[src/rtl/fetch_pkg.sv]
// Shared types and constants for the fetch PC scheduler.
//   state_t  : sequencing FSM states
//   pc_src_t : which source feeds the next PC
//   opcode and predictor constants, and the saturating predictor step
package fetch_pkg;

  typedef enum logic [2:0] {IDLE, RUN, WAIT_RES, DRAIN, DONE} state_t;

  typedef enum logic [2:0] {SEQ, JUMP, BR_PRED, ROLLBACK, HOLD} pc_src_t;

  localparam logic [5:0] OP_BEQ = 6'b000100;
  localparam logic [5:0] OP_J   = 6'b000010;
  localparam logic [5:0] OP_LW  = 6'b100011;

  localparam logic [1:0] PRED_SNT = 2'b00;
  localparam logic [1:0] PRED_ST  = 2'b11;

  // One step of a 2-bit saturating counter.
  function automatic logic [1:0] sat_update(input logic [1:0] cur, input logic taken);
    if (taken) return (cur == PRED_ST) ? PRED_ST : cur + 2'd1;
    return (cur == PRED_SNT) ? PRED_SNT : cur - 2'd1;
  endfunction

endpackage

[src/rtl/fetch_pc_scheduler_branch_pred_2b.sv]
// 2-bit saturating branch predictor.
//   clk, rst_n : clock and async active-low reset
//   update_en  : apply one resolution this cycle
//   taken      : resolved outcome (taken increments, not-taken decrements)
//   state      : current counter value; bit 1 is the prediction
module branch_pred_2b
  import fetch_pkg::*;
#(
  parameter logic [1:0] PRED_INIT = PRED_SNT
) (
  input  logic       clk,
  input  logic       rst_n,
  input  logic       update_en,
  input  logic       taken,
  output logic [1:0] state
);

  logic [1:0] cnt_q;

  always_ff @(posedge clk or negedge rst_n) begin
    if (!rst_n) begin
      cnt_q <= PRED_INIT;
    end else if (update_en) begin
      cnt_q <= sat_update(cnt_q, taken);
    end
  end

  assign state = cnt_q;

endmodule

[src/rtl/fetch_pc_scheduler.sv]
// Fetch-stage sequencing controller: owns the PC and picks the next-PC
// source each cycle (sequential, jump, predicted branch, rollback, hold).
//   clk_x70, rst_n_x70        : clock, async active-low reset
//   dec_is_beq/j/imm_x70      : decode of the instruction at pc_x70
//   load_use_x70              : hold the instruction at pc_x70 one cycle
//   resolve_valid/taken_x70   : execute-stage resolution of the in-flight BEQ
//   pc_x70, fetch_valid_x70   : fetch address and whether it is a real slot
//   predicted_x70             : prediction for a BEQ at pc_x70
//   flush_x70                 : squash the wrong-path instruction in decode
//   pred_state_x70            : predictor counter
//   finished_x70              : sticky end-of-program flag
module fetch_pc_scheduler
  import fetch_pkg::*;
#(
  parameter int         TOTAL_INSTR  = 14,
  parameter int         PC_W         = 32,
  parameter int         DRAIN_CYCLES = 4,
  parameter logic [1:0] PRED_INIT    = 2'b00
) (
  input  logic            clk_x70,
  input  logic            rst_n_x70,
  input  logic            dec_is_beq_x70,
  input  logic            dec_is_j_x70,
  input  logic [15:0]     dec_imm_x70,
  input  logic            load_use_x70,
  input  logic            resolve_valid_x70,
  input  logic            resolve_taken_x70,
  output logic [PC_W-1:0] pc_x70,
  output logic            fetch_valid_x70,
  output logic            predicted_x70,
  output logic            flush_x70,
  output logic [1:0]      pred_state_x70,
  output logic            finished_x70
);

  localparam int DRAIN_W = (DRAIN_CYCLES < 2) ? 1 : $clog2(DRAIN_CYCLES + 1);
  localparam logic [PC_W-1:0]    LAST_PC  = PC_W'((TOTAL_INSTR - 1) * 4);
  localparam logic [PC_W-1:0]    PC_STEP  = PC_W'(4);
  localparam logic [DRAIN_W-1:0] DRAIN_LD = DRAIN_W'(DRAIN_CYCLES);
  localparam logic [DRAIN_W-1:0] DRAIN_1  = DRAIN_W'(1);

  state_t            state_q, state_d;
  pc_src_t           src;
  logic [PC_W-1:0]   pc_q, pc_d, rollback_q, rollback_d;
  logic [PC_W-1:0]   pc_nxt, seq_pc, target, offset;
  logic              fv_q, fv_d, flush_q, flush_d;
  logic              pred_taken_q, pred_taken_d;
  logic              past_end_q, past_end_d;
  logic [DRAIN_W-1:0] drain_q, drain_d;
  logic              outstanding, out_nxt, res_ok, mispredict, go_drain;
  logic              pred_upd;
  logic [1:0]        pred_state;

  branch_pred_2b #(.PRED_INIT(PRED_INIT)) u_pred (
    .clk       (clk_x70),
    .rst_n     (rst_n_x70),
    .update_en (pred_upd),
    .taken     (resolve_taken_x70),
    .state     (pred_state)
  );

  // Two's-complement add gives the signed, PC_W-truncated result directly.
  assign offset      = {{(PC_W-18){dec_imm_x70[15]}}, dec_imm_x70, 2'b00};
  assign seq_pc      = pc_q + PC_STEP;
  assign target      = pc_q + offset + PC_STEP;
  // A branch is in flight exactly while in WAIT_RES.
  assign outstanding = (state_q == WAIT_RES);
  assign res_ok      = resolve_valid_x70 & outstanding;
  assign mispredict  = res_ok & (resolve_taken_x70 != pred_taken_q);

  always_comb begin
    state_d      = state_q;
    pc_d         = pc_q;
    rollback_d   = rollback_q;
    fv_d         = fv_q;
    flush_d      = 1'b0;
    pred_taken_d = pred_taken_q;
    past_end_d   = past_end_q;
    drain_d      = drain_q;
    src          = HOLD;
    pc_nxt       = pc_q;
    out_nxt      = outstanding;
    pred_upd     = 1'b0;
    go_drain     = 1'b0;

    case (state_q)
      IDLE: begin
        state_d = RUN;
        fv_d    = 1'b1;
      end

      RUN, WAIT_RES: begin
        pred_upd = res_ok;
        if (res_ok) out_nxt = 1'b0;

        // past_end_q: the final branch pointed past the program; the held
        // PC is that branch, so decode must not reissue it.
        if (mispredict)                          src = ROLLBACK;
        else if (past_end_q || load_use_x70)     src = HOLD;
        else if (dec_is_j_x70)                   src = JUMP;
        else if (dec_is_beq_x70 && !outstanding) src = BR_PRED;
        else if (dec_is_beq_x70)                 src = HOLD;
        else                                     src = SEQ;

        case (src)
          ROLLBACK: begin
            pc_nxt  = rollback_q;
            flush_d = 1'b1;
          end
          JUMP: pc_nxt = target;
          BR_PRED: begin
            out_nxt      = 1'b1;
            pred_taken_d = pred_state[1];
            pc_nxt       = pred_state[1] ? target : seq_pc;
            rollback_d   = pred_state[1] ? seq_pc : target;
          end
          SEQ:     pc_nxt = seq_pc;
          default: pc_nxt = pc_q;
        endcase

        if (src == HOLD) begin
          fv_d = 1'b0;
          if (past_end_q && !out_nxt) go_drain = 1'b1;
          else                        state_d = out_nxt ? WAIT_RES : RUN;
        end else if (pc_nxt > LAST_PC) begin
          fv_d = 1'b0;
          if (out_nxt) begin
            state_d    = WAIT_RES;
            past_end_d = 1'b1;
          end else begin
            go_drain = 1'b1;
          end
        end else begin
          pc_d       = pc_nxt;
          fv_d       = 1'b1;
          past_end_d = 1'b0;
          state_d    = out_nxt ? WAIT_RES : RUN;
        end

        if (go_drain) begin
          state_d    = (DRAIN_CYCLES == 0) ? DONE : DRAIN;
          drain_d    = DRAIN_LD;
          past_end_d = 1'b0;
        end
      end

      DRAIN: begin
        fv_d = 1'b0;
        if (drain_q <= DRAIN_1) begin
          state_d = DONE;
          drain_d = '0;
        end else begin
          drain_d = drain_q - DRAIN_1;
        end
      end

      default: fv_d = 1'b0;
    endcase
  end

  always_ff @(posedge clk_x70 or negedge rst_n_x70) begin
    if (!rst_n_x70) begin
      state_q      <= IDLE;
      pc_q         <= '0;
      rollback_q   <= '0;
      fv_q         <= 1'b0;
      flush_q      <= 1'b0;
      pred_taken_q <= 1'b0;
      past_end_q   <= 1'b0;
      drain_q      <= '0;
    end else begin
      state_q      <= state_d;
      pc_q         <= pc_d;
      rollback_q   <= rollback_d;
      fv_q         <= fv_d;
      flush_q      <= flush_d;
      pred_taken_q <= pred_taken_d;
      past_end_q   <= past_end_d;
      drain_q      <= drain_d;
    end
  end

  assign pc_x70          = pc_q;
  assign fetch_valid_x70 = fv_q;
  assign flush_x70       = flush_q;
  assign predicted_x70   = pred_state[1];
  assign pred_state_x70  = pred_state;
  assign finished_x70    = (state_q == DONE);

endmodule
[config.mk]
export PLATFORM = ihp-sg13g2
export DESIGN_NAME = fetch_pc_scheduler
export DESIGN_NICKNAME = d
export VERILOG_FILES = /design/src/rtl/fetch_pkg.sv /design/src/rtl/fetch_pc_scheduler_branch_pred_2b.sv /design/src/rtl/fetch_pc_scheduler.sv
export SDC_FILE = /design/constraint.sdc
export NUM_CORES = 1
export LEC_CHECK = 0
export BUFFER_PORTS_ARGS = -buffer_cell sg13g2_buf_2
export CORE_ASPECT_RATIO = 1.2
export CORE_MARGIN = 20
export CORE_UTILIZATION = 55
export CTS_BUF_LIST = sg13g2_buf_4 sg13g2_buf_8 sg13g2_buf_16
export DETAILED_ROUTE_END_ITERATION = 12
export MAX_ROUTING_LAYER = Metal4
export PLACE_DENSITY = 0.74
export RECOVER_POWER = 25
export SLEW_MARGIN = 15
export SYNTH_ARGS = -nofsm -noshare
export SYNTH_HDL_FRONTEND = slang
export SYNTH_SLANG_ARGS = --single-unit
[constraint.sdc]
create_clock -name clk_x70 -period 5.1 [get_ports clk_x70]
set_input_delay 1.02 -clock clk_x70 [delete_from_list [all_inputs] [get_ports clk_x70]]
set_output_delay 1.02 -clock clk_x70 [all_outputs]
set_load 0.05 [all_outputs]
==> results of run 1 <==
[synthesized netlist by cell type, drive strengths merged]
library cell	count
a21oi	52
nand2	112
and3	8
nor4	29
nor2	97
a221oi	19
nor3	32
xor2	25
or4	5
dfrbpq	76
nand4	31
nand3	35
inv	38
o21ai	103
or2	12
buf	99
nor2b	26
and2	36
mux2	30
nand3b	10
a21o	20
xnor2	61
a22oi	26
nand2b	18
and4	8
or3	10
[final cells by class]
| type | instances | area [um^2] | share of cell area (%) |
|---|---|---|---|
| Sequential cell | 76 | 3723 | 26.40 |
| Timing Repair Buffer | 140 | 1118 | 7.926 |
| Clock buffer | 17 | 749.3 | 5.314 |
| Multi-Input combinational cell | 805 | 8283 | 58.74 |
| Inverter | 38 | 206.8 | 1.467 |
| Clock inverter | 4 | 21.77 | 0.1544 |
[kinds of logic after synthesis]
kind of cell	share of synthesized area [%]
AO/OA/AOI/OAI	16.60
XOR/XNOR	9.298
buffers and inverters	10.58
flip-flops	27.73
multiplexers	4.054
AND/OR/NAND/NOR	31.73
[cell usage in the layout (no fill, tap or decap), types with 25 or more instances in the layout]
cell	instances
nor2b_1	26
nand4_1	31
nand2_1	111
buf_1	84
a21oi_1	50
nand3_1	35
nor3_1	28
mux2_1	30
buf_2	56
xnor2_1	61
and2_1	35
xor2_1	25
inv_1	42
nor2_1	96
a22oi_1	26
o21ai_1	103
dfrbpq_1	76
[stage by stage]
stage	setup WS, ps	power [mW]	hold WS, ps	cell area, um^2	cells
4_1_cts	1147	2.742	285.3	14110	1080
3_3_place_gp	1021	2.045	272.3	13340	1059
2_1_floorplan	1826	1.851	261.6	13430	1018
5_1_grt	888.5	2.886	294.7	14100	1080
6_report	1100	2.737	282.4	14100	1080
3_5_place_dp	825.3	2.060	277.3	13340	1059
[report_power, final]
part / internal [mW] / total [mW] / switching, mW
combinational: 0.351 / 0.986 / 0.635
sequential: 0.990 / 1.08 / 0.0866
clock: 0.471 / 0.674 / 0.203
[worst max path at each step]
stage / from / endpoint / depth (start not counted)
floorplan: dec_imm_x70[13] / pc_x70[5]$_DFFE_PN0P_ / 17
global placement: dec_imm_x70[10] / pc_x70[18]$_DFFE_PN0P_ / 17
detailed placement: dec_imm_x70[10] / pc_x70[22]$_DFFE_PN0P_ / 17
CTS: dec_imm_x70[10] / pc_x70[22]$_DFFE_PN0P_ / 17
global route: dec_imm_x70[10] / pc_x70[22]$_DFFE_PN0P_ / 17
finish: dec_imm_x70[10] / pc_x70[19]$_DFFE_PN0P_ / 17
[layer usage]
layer   share of wire (%)  GRT usage, %
Metal2                 53         25.67
Metal3                 42         15.02
Metal4                5.1        0.4520
Metal5                  0             -
[sequential cells by signal, summed over array words and instances, names as in the netlist]
register / count
fetch_valid_x70: 1
drain_q: 3
rollback_q: 32
past_end_q: 1
pc_x70: 32
pred_taken_q: 1
u_pred.state: 2
state_q: 3
flush_x70: 1
[worst register-to-register path, delay by kind of cell, from the launching register on]
kind | cells | stage delay (ps)
flip-flops | 1 | 290
buffers and inverters | 3 | 550
AND/OR/NAND/NOR | 8 | 1790
AO/OA/AOI/OAI | 4 | 1000
==> results.txt, run 1 <==
Synth Area per Inst = 13.19 um^2
Gate Count Post-Synth = 1018
Post_cts resized = 0
Longest Clk Path Bufs = 2
CTS tree = done
Synth Register Bits = 76
Num CTS Buffers = 17
Hold path cells = 2
Internal reg-to-reg setup slack = 1350 ps
Worst-path fanout max = 8
DR vias = 7269
CP peak stage delay = 360 ps
Hold Vio Cnt, Final = 0
Crit Path Class = in -> reg
Util after Layout = 59.67%
Synth cell types = 36
CP top delay family = compound AO/OA/AOI/OAI gates
Fin. max-slew vios = 0
Mapped cell area = 13430 um^2
Final setup fails = 0
Die area = 38560 um^2
Setup crit start kind = input port
Clock skew = 9.348 ps
Worst skew pair latency = 300 ps
Failing checks = fanout limit
Post-detail-place hpwl = 23190 um
I/O Pins = 61
Ys Warns = 1
Final RePlAce weighted congestion = 0.6401
Status = finished, violations left
Final Routed Wirelength = 28410 um
Antenna violations before repair = 0
Routed Metal3 length = 12000 um
Clock transition at path regs = 30 ps
Worst R2R Path Depth = 15
Die height = 211.2 um
Most area-hungry cell type in the Yosys netlist = dfrbpq_1
Post-synthesis sequential area ratio = 27.73%
PwrDens = 194.1 nW/um^2
P_leak = 655.0 nW
Avg WL per Cell = 26.31 um
Cts hold-fix bufs = 0
Hold_sp = rollback_q[12]$_DFFE_PN0P_
RSZ-0062 raised after global routing = false
Worst min path class = reg -> reg
Area grow syn2layout = 5.027%
Cell at the slowest stage of the critical path = o21ai_1
Slew headroom = 80.60%
Starting density of the core = 56.82%
CP Cell Sequence = buf_2 > buf_1 > xnor2_1 > nor3_2 > a21oi_1 > o21ai_1 > a21oi_2 > o21ai_1 > mux2_1 > nor4_2 > nand4_1 > o21ai_1 > and2_2 > buf_1 > buf_1 > buf_1 > nor2_1
R2r startpoint = pc_x70[3]$_DFFE_PN0P_
Hold path endpoint = rollback_q[12]$_DFFE_PN0P_
Synth top area share = 27.73%
# fillers = 1354
Period utilization = 78.42%
CTS H-Tree Depth = 4
Critical Path Sink Type = register
Total GRT Usage = 13.83%
Clock Sinks = 76
Diodes inserted = 0
Worst-margin pin slew = 486.5 ps
Max Freq = 250.0 MHz
Tap Count = 0
GR Overflow Total = 0
Core Area = 23630 um^2
Max_cap viols = 0
Routed Antenna Nets = 0
Required time worst endpoint = 5270 ps
Critical path buffers and inverters = 5
Fin nets = 1101
CTS root buf = buf_8
Die Width = 182.6 um
Peak VDD IR = 2.379 mV
DRC = 0
Final min period = 4000 ps
CP dominant cell by count = buf_1
Row cnt = 44
DRT Pass-1 Iters = 4
Largest net degree at the start of global routing = 17
Synthesized Nets = 1041
Initial DRC count = 413
Routed length on Metal4 = 1442 um
R2r endpoint = pc_x70[19]$_DFFE_PN0P_
WP data arrival = 4170 ps
Layout cell share with drive strength beyond 1 = 8.148%
Max-fanout violation count = 1
First-pass GRT wire length = 45410 um
Port buffer count = 60
# Post-CTS Setup Buffers = 0
Vias in the first global route = 7102
Setup TNS = 0 ps
Wl on Metal2 = 14970 um
Number of vias per cell = 6.731
Main area contributors after synthesis = dfrbpq_1, o21ai_1, xnor2_1
Power figures use the tool's default switching activity.
==> run 2, diff against run 1 <==
ABC_AREA = 1   (was default)
PLACE_DENSITY = 0.76   (was 0.74)
clock period = 3.9 ns   (was 5.1 ns; I/O delays follow)
==> results.txt, run 2 <==
DRT Pass-1 Iters = 4
Fin. max-slew vios = 0
Failing checks = fanout limit
Post-synthesis compound-gate area fraction = 16.65%
Post-DP Area = 11340 um^2
Final RePlAce weighted congestion = 0.6022
Number of vias per cell = 6.200
CTS H-Tree Depth = 4
Die height = 193.8 um
Ys Warns = 1
Avg WL per Cell = 21.98 um
Final setup fails = 0
Synthesized Nets = 893
Longest Clk Path Bufs = 2
CP peak stage delay = 170 ps
I/O Pins = 61
GR peak layer = Metal2
GRT Metal4 Usage = 0.2282%
Synth cell count leaders = nand2_1, o21ai_1, nor2_1, inv_1, dfrbpq_1
Critical path buffers and inverters = 3
Largest net degree at the start of global routing = 17
GR Overflow Total = 0
Clock skew = 3.956 ps
Hold Vio Cnt, Final = 0
Required time worst endpoint = 4080 ps
Tap Count = 0
Max_cap viols = 0
Worst skew pair latency = 290 ps
CP dominant cell by count = nand2_1
Total GRT Usage = 12.64%
Largest family of logic cells by synthesized area = simple AND/OR/NAND/NOR gates
Peak VDD IR = 3.103 mV
CP top delay family = simple AND/OR/NAND/NOR gates
Cell at the slowest stage of the critical path = xor2_1
Port buffer count = 60
Clock transition at path regs = 30 ps
Diodes inserted = 0
Final min period = 3653 ps
P_leak = 480.6 nW
Routed Antenna Nets = 0
Starting density of the core = 57.59%
Metal3 capacity usage during global routing = 13.46%
Most frequent cells in the layout = nand2_1, o21ai_1, inv_1
Worst-margin pin slew = 266.1 ps
WP data arrival = 3830 ps
Main area contributors after synthesis = dfrbpq_1, nand2_1, xnor2_1
DRC = 0
Max Freq = 273.7 MHz
Crit Path Class = in -> reg
Vias in the first global route = 5906
Area grow syn2layout = 13.14%
Core Area = 18820 um^2
Internal reg-to-reg setup slack = 250 ps
Synth cell types = 27
Synth Register Bits = 76
Die area = 32580 um^2
Final instance area = 12260 um^2
Placed cell count = 943
GR Metal2 Demand/Resource = 23.95%
Fin nets = 995
Slew headroom = 89.39%
Row cnt = 39
Commonest non-fill, non-tap cell in the layout = nand2_1
Die Width = 168.2 um
Synth Area per Inst = 12.46 um^2
Gate Count Post-Synth = 870
Worst-path fanout max = 7
Util after Layout = 65.15%
Mapped cell area = 10840 um^2
Post-detail-place hpwl = 16810 um
Most area-hungry cell type in the Yosys netlist = dfrbpq_1
Mux contribution to synthesized area = 0.3348%
CTS root buf = buf_8
Worst min path class = reg -> reg
Setup crit start kind = input port
PwrDens = 167.9 nW/um^2
Layout cell share with drive strength beyond 1 = 12.63%
Post-synthesis simple-gate area fraction = 27.94%
Post-synthesis sequential area ratio = 34.35%
DR vias = 6039
Most frequent cell after synthesis = nand2_1
Final Non-Filler Cells = 974
First-pass GRT wire length = 34970 um
Xor/xnor share of the synthesized area = 10.85%
Num CTS Buffers = 17
Main flop type after synthesis = dfrbpq_1
CTS tree = done
Clock Sinks = 76
Critical Path Sink Type = register
Status = finished, violations left
Initial DRC count = 347
Synth top area share = 34.35%
Period utilization = 93.68%
Final Routed Wirelength = 21410 um
Max-fanout violation count = 1
Antenna violations before repair = 0
Cts hold-fix bufs = 0
## run 2: where the power goes
part	internal [mW]	total, mW	switching [mW]
Combinational	0.0590	0.167	0.108
Sequential	1.01	1.01	0.00405
Clock	0.616	0.878	0.261
## run 2: path summary, 6_finish.rpt
check | start | end | cells past startpoint
worst max-delay path | dec_imm_x70[3] | pc_x70[3]$_DFFE_PN0P_ | 36
worst min-delay path | rollback_q[7]$_DFFE_PN0P_ | rollback_q[7]$_DFFE_PN0P_ | 2
worst max register to register | pc_x70[4]$_DFFE_PN0P_ | pc_x70[3]$_DFFE_PN0P_ | 32
worst min register to register | rollback_q[7]$_DFFE_PN0P_ | rollback_q[7]$_DFFE_PN0P_ | 2
max in group asynchronous | rst_n_x70 | rollback_q[13]$_DFFE_PN0P_ | 4
min in group asynchronous | rst_n_x70 | pc_x70[29]$_DFFE_PN0P_ | 1
## run 2: area by class of cell
cell class | count | area [um^2]
timing repair buffer | 137 | 1183
fill | 1006 | 6559
inverter | 89 | 489.9
multi-input combinational | 651 | 6096
sequential | 76 | 3723
clock buffer | 17 | 749.3
clock inverter | 4 | 21.77
## run 2: cells by family (layout without fill, tap and decap cells)
kind of cell,count (synthesis),in the layout
flops,76,76
simple gates,377,377
mux,2,2
xor+xnor,81,81
compound gates,191,191
buf+inv,143,247
## run 2: per-stage QoR
step | hold slack [ps] | TNS (ps) | setup slack, ps | power, mW
final | 293.3 | 0 | 246.6 | 2.058
after floorplan | 265.8 | 0 | 458.1 | 1.129
after CTS | 292.8 | 0 | 206.2 | 2.064
after global placement | 281.0 | 0 | 66.49 | 1.178
after detailed placement | 284.3 | -695.1 | -45.69 | 1.183
after global routing | 309.2 | -1429 | -67.47 | 2.118
## run 2: routing by layer
metal	up-vias	routed length, um
Metal4	0	1264
Metal5	-	0
Metal1	3066	-
Metal2	2715	11290
Metal3	258	8854
## run 2: worst reg2reg max path, delay by kind of cell, from the launching register on
kind,cells,stage delay [ps]
mux,1,150
compound gates,1,70
simple gates,25,2700
xor+xnor,1,110
buf+inv,4,310
flops,1,180
## run 2: repair_timing
action,in CTS,in global routing
gates resized for setup,0,16
setup buffers,0,10
endpoints found under the setup margin,0,36
==> run 3, diff against run 2 <==
CORE_ASPECT_RATIO = default   (was 1.2)
SLEW_MARGIN = 20   (was 15)
==> results.txt, run 3 (synthesis results as in run 2) <==
Switching share of power = 18.36%
Hold path cells = 2
Die Width = 180.4 um
Total GRT Usage = 12.04%
Critical Path Sink Type = register
Area of the multi-input gates = 6095 um^2
Peak VDD IR = 1.130 mV
WP data arrival = 3810 ps
Vias in the first global route = 5855
Starting density of the core = 56.83%
First-pass GRT wire length = 34070 um
CTS tree = done
Port buffer count = 60
Wl on Metal2 = 10780 um
Worst-margin pin slew = 315.9 ps
GR Overflow Total = 0
Setup TNS = 0 ps
CTS root buf = buf_8
Max Freq = 275.4 MHz
Initial DRC count = 251
Worst min path class = reg -> reg
Routed length on Metal4 = 633 um
Routed Antenna Nets = 0
Num CTS Buffers = 17
CTS H-Tree Depth = 4
Final instance area = 12230 um^2
R2r startpoint = pc_x70[4]$_DFFE_PN0P_
Fin nets = 998
Hold WS = 288.2 ps
Cts hold-fix bufs = 0
CP startpoint = dec_imm_x70[3]
Fin. max-slew vios = 0
Final Routed Wirelength = 20900 um
Die area = 32540 um^2
Final min period = 3631 ps
Routed Metal3 length = 9487 um
DRC = 0
Clock network power share = 42.9%
NetSw = 0.3789 mW
Layout cell share with drive strength beyond 1 = 12.49%
Core Area = 19070 um^2
Combinational share of power = 8.0%
Post-detail-place hpwl = 15980 um
Commonest non-fill, non-tap cell in the layout = nand2_1
Clock skew = 6.046 ps
Failing checks = fanout limit
PwrDens = 168.7 nW/um^2
Slew headroom = 87.40%
DRT Pass-1 Iters = 5
Max_cap viols = 0
CP dominant cell by count = nand2_1
Final setup fails = 0
Number of vias per cell = 5.918
Longest Clk Path Bufs = 2
Hold_sp = rollback_q[21]$_DFFE_PN0P_
Sequential cell area = 3723 um^2
DR vias = 5782
Worst-path fanout max = 8
Diodes inserted = 0
Row cnt = 36
I/O Pins = 61
# fillers = 1051
P_leak = 490.1 nW
Setup crit start kind = input port
Seq pwr share = 49.1%
CP peak stage delay = 180 ps
Final RePlAce weighted congestion = 0.6134
Post-DP Area = 11320 um^2
Area grow syn2layout = 12.86%
Crit Path Class = in -> reg
Power Internal = 1.685 mW
Antenna violations before repair = 0
Most frequent cells in the layout = nand2_1, o21ai_1, inv_1
Hold Vio Cnt, Final = 0
Tap Count = 0
Clock transition at path regs = 30 ps
Worst skew pair latency = 300 ps
Avg WL per Cell = 21.39 um
Die height = 180.4 um
Largest net degree at the start of global routing = 17
Status = finished, violations left
Max-fanout violation count = 1
Worst R2R Path Depth = 34
Clock Sinks = 76
Period utilization = 93.12%
Cell at the slowest stage of the critical path = xor2_1
Required time worst endpoint = 4080 ps
[run 3: cell types whose count changed in the layout (fill, tap and decap cells not counted), sizes merged]
cell,before,now
buf,154,157
[run 3: cell type report]
| class | instances | share of cell area (%) |
|---|---|---|
| timing repair buffer | 140 | 9.433 |
| clock inverter | 4 | 0.1780 |
| inverter | 89 | 4.005 |
| clock buffer | 17 | 6.126 |
| multi-input combinational | 651 | 49.82 |
| sequential | 76 | 30.44 |
[run 3: layer usage]
layer   vias up  track usage (%)  share of wire [%]
Metal1     3065                -                  -
Metal3      137            14.02                 45
Metal4        0           0.2332                3.0
Metal2     2580            21.25                 52
Metal5        -                -                  0
[run 3: path summary, 6_finish.rpt]
kind                                                    to  slack [ps]
worst min-delay path            rollback_q[21]$_DFFE_PN0P_         290
worst min register to register  rollback_q[21]$_DFFE_PN0P_         290
max in group asynchronous           pc_x70[11]$_DFFE_PN0P_        2230
min in group asynchronous       rollback_q[27]$_DFFE_PN0P_         850
worst max register to register      pc_x70[21]$_DFFE_PN0P_         320
worst max-delay path                pc_x70[21]$_DFFE_PN0P_         270
[run 3: timing repair]
item	4_1_cts	5_1_grt
setup buffers	0	12
setup endpoints to repair	0	35
gates resized for setup	0	12
[run 3: per-stage QoR]
step                power [mW]  util (%)  setup WS, ps  instances
detailed placement       1.180     59.35        -5.373        944
global route             2.120     64.14        -71.91        977
floorplan                1.129         -         458.1        870
global placement         1.179     59.35         30.60        944
CTS                      2.067     63.39         250.8        965
finish                   2.064     64.14         268.5        977
[run 3: worst max-delay path, delay by kind of cell]
kind	cells	cell delay, ps
compound gates	1	100
xor+xnor	2	310
buf+inv	4	450
simple gates	28	2150
[run 3: power by group through the flow]
stage | Combinational [mW] | Sequential [mW] | Clock (mW)
after floorplan | 0.106 | 1.02 | 0
after global placement | 0.157 | 1.02 | 0
after detailed placement | 0.159 | 1.02 | 0
after CTS | 0.161 | 1.01 | 0.892
after global routing | 0.184 | 1.01 | 0.921
final | 0.165 | 1.01 | 0.886
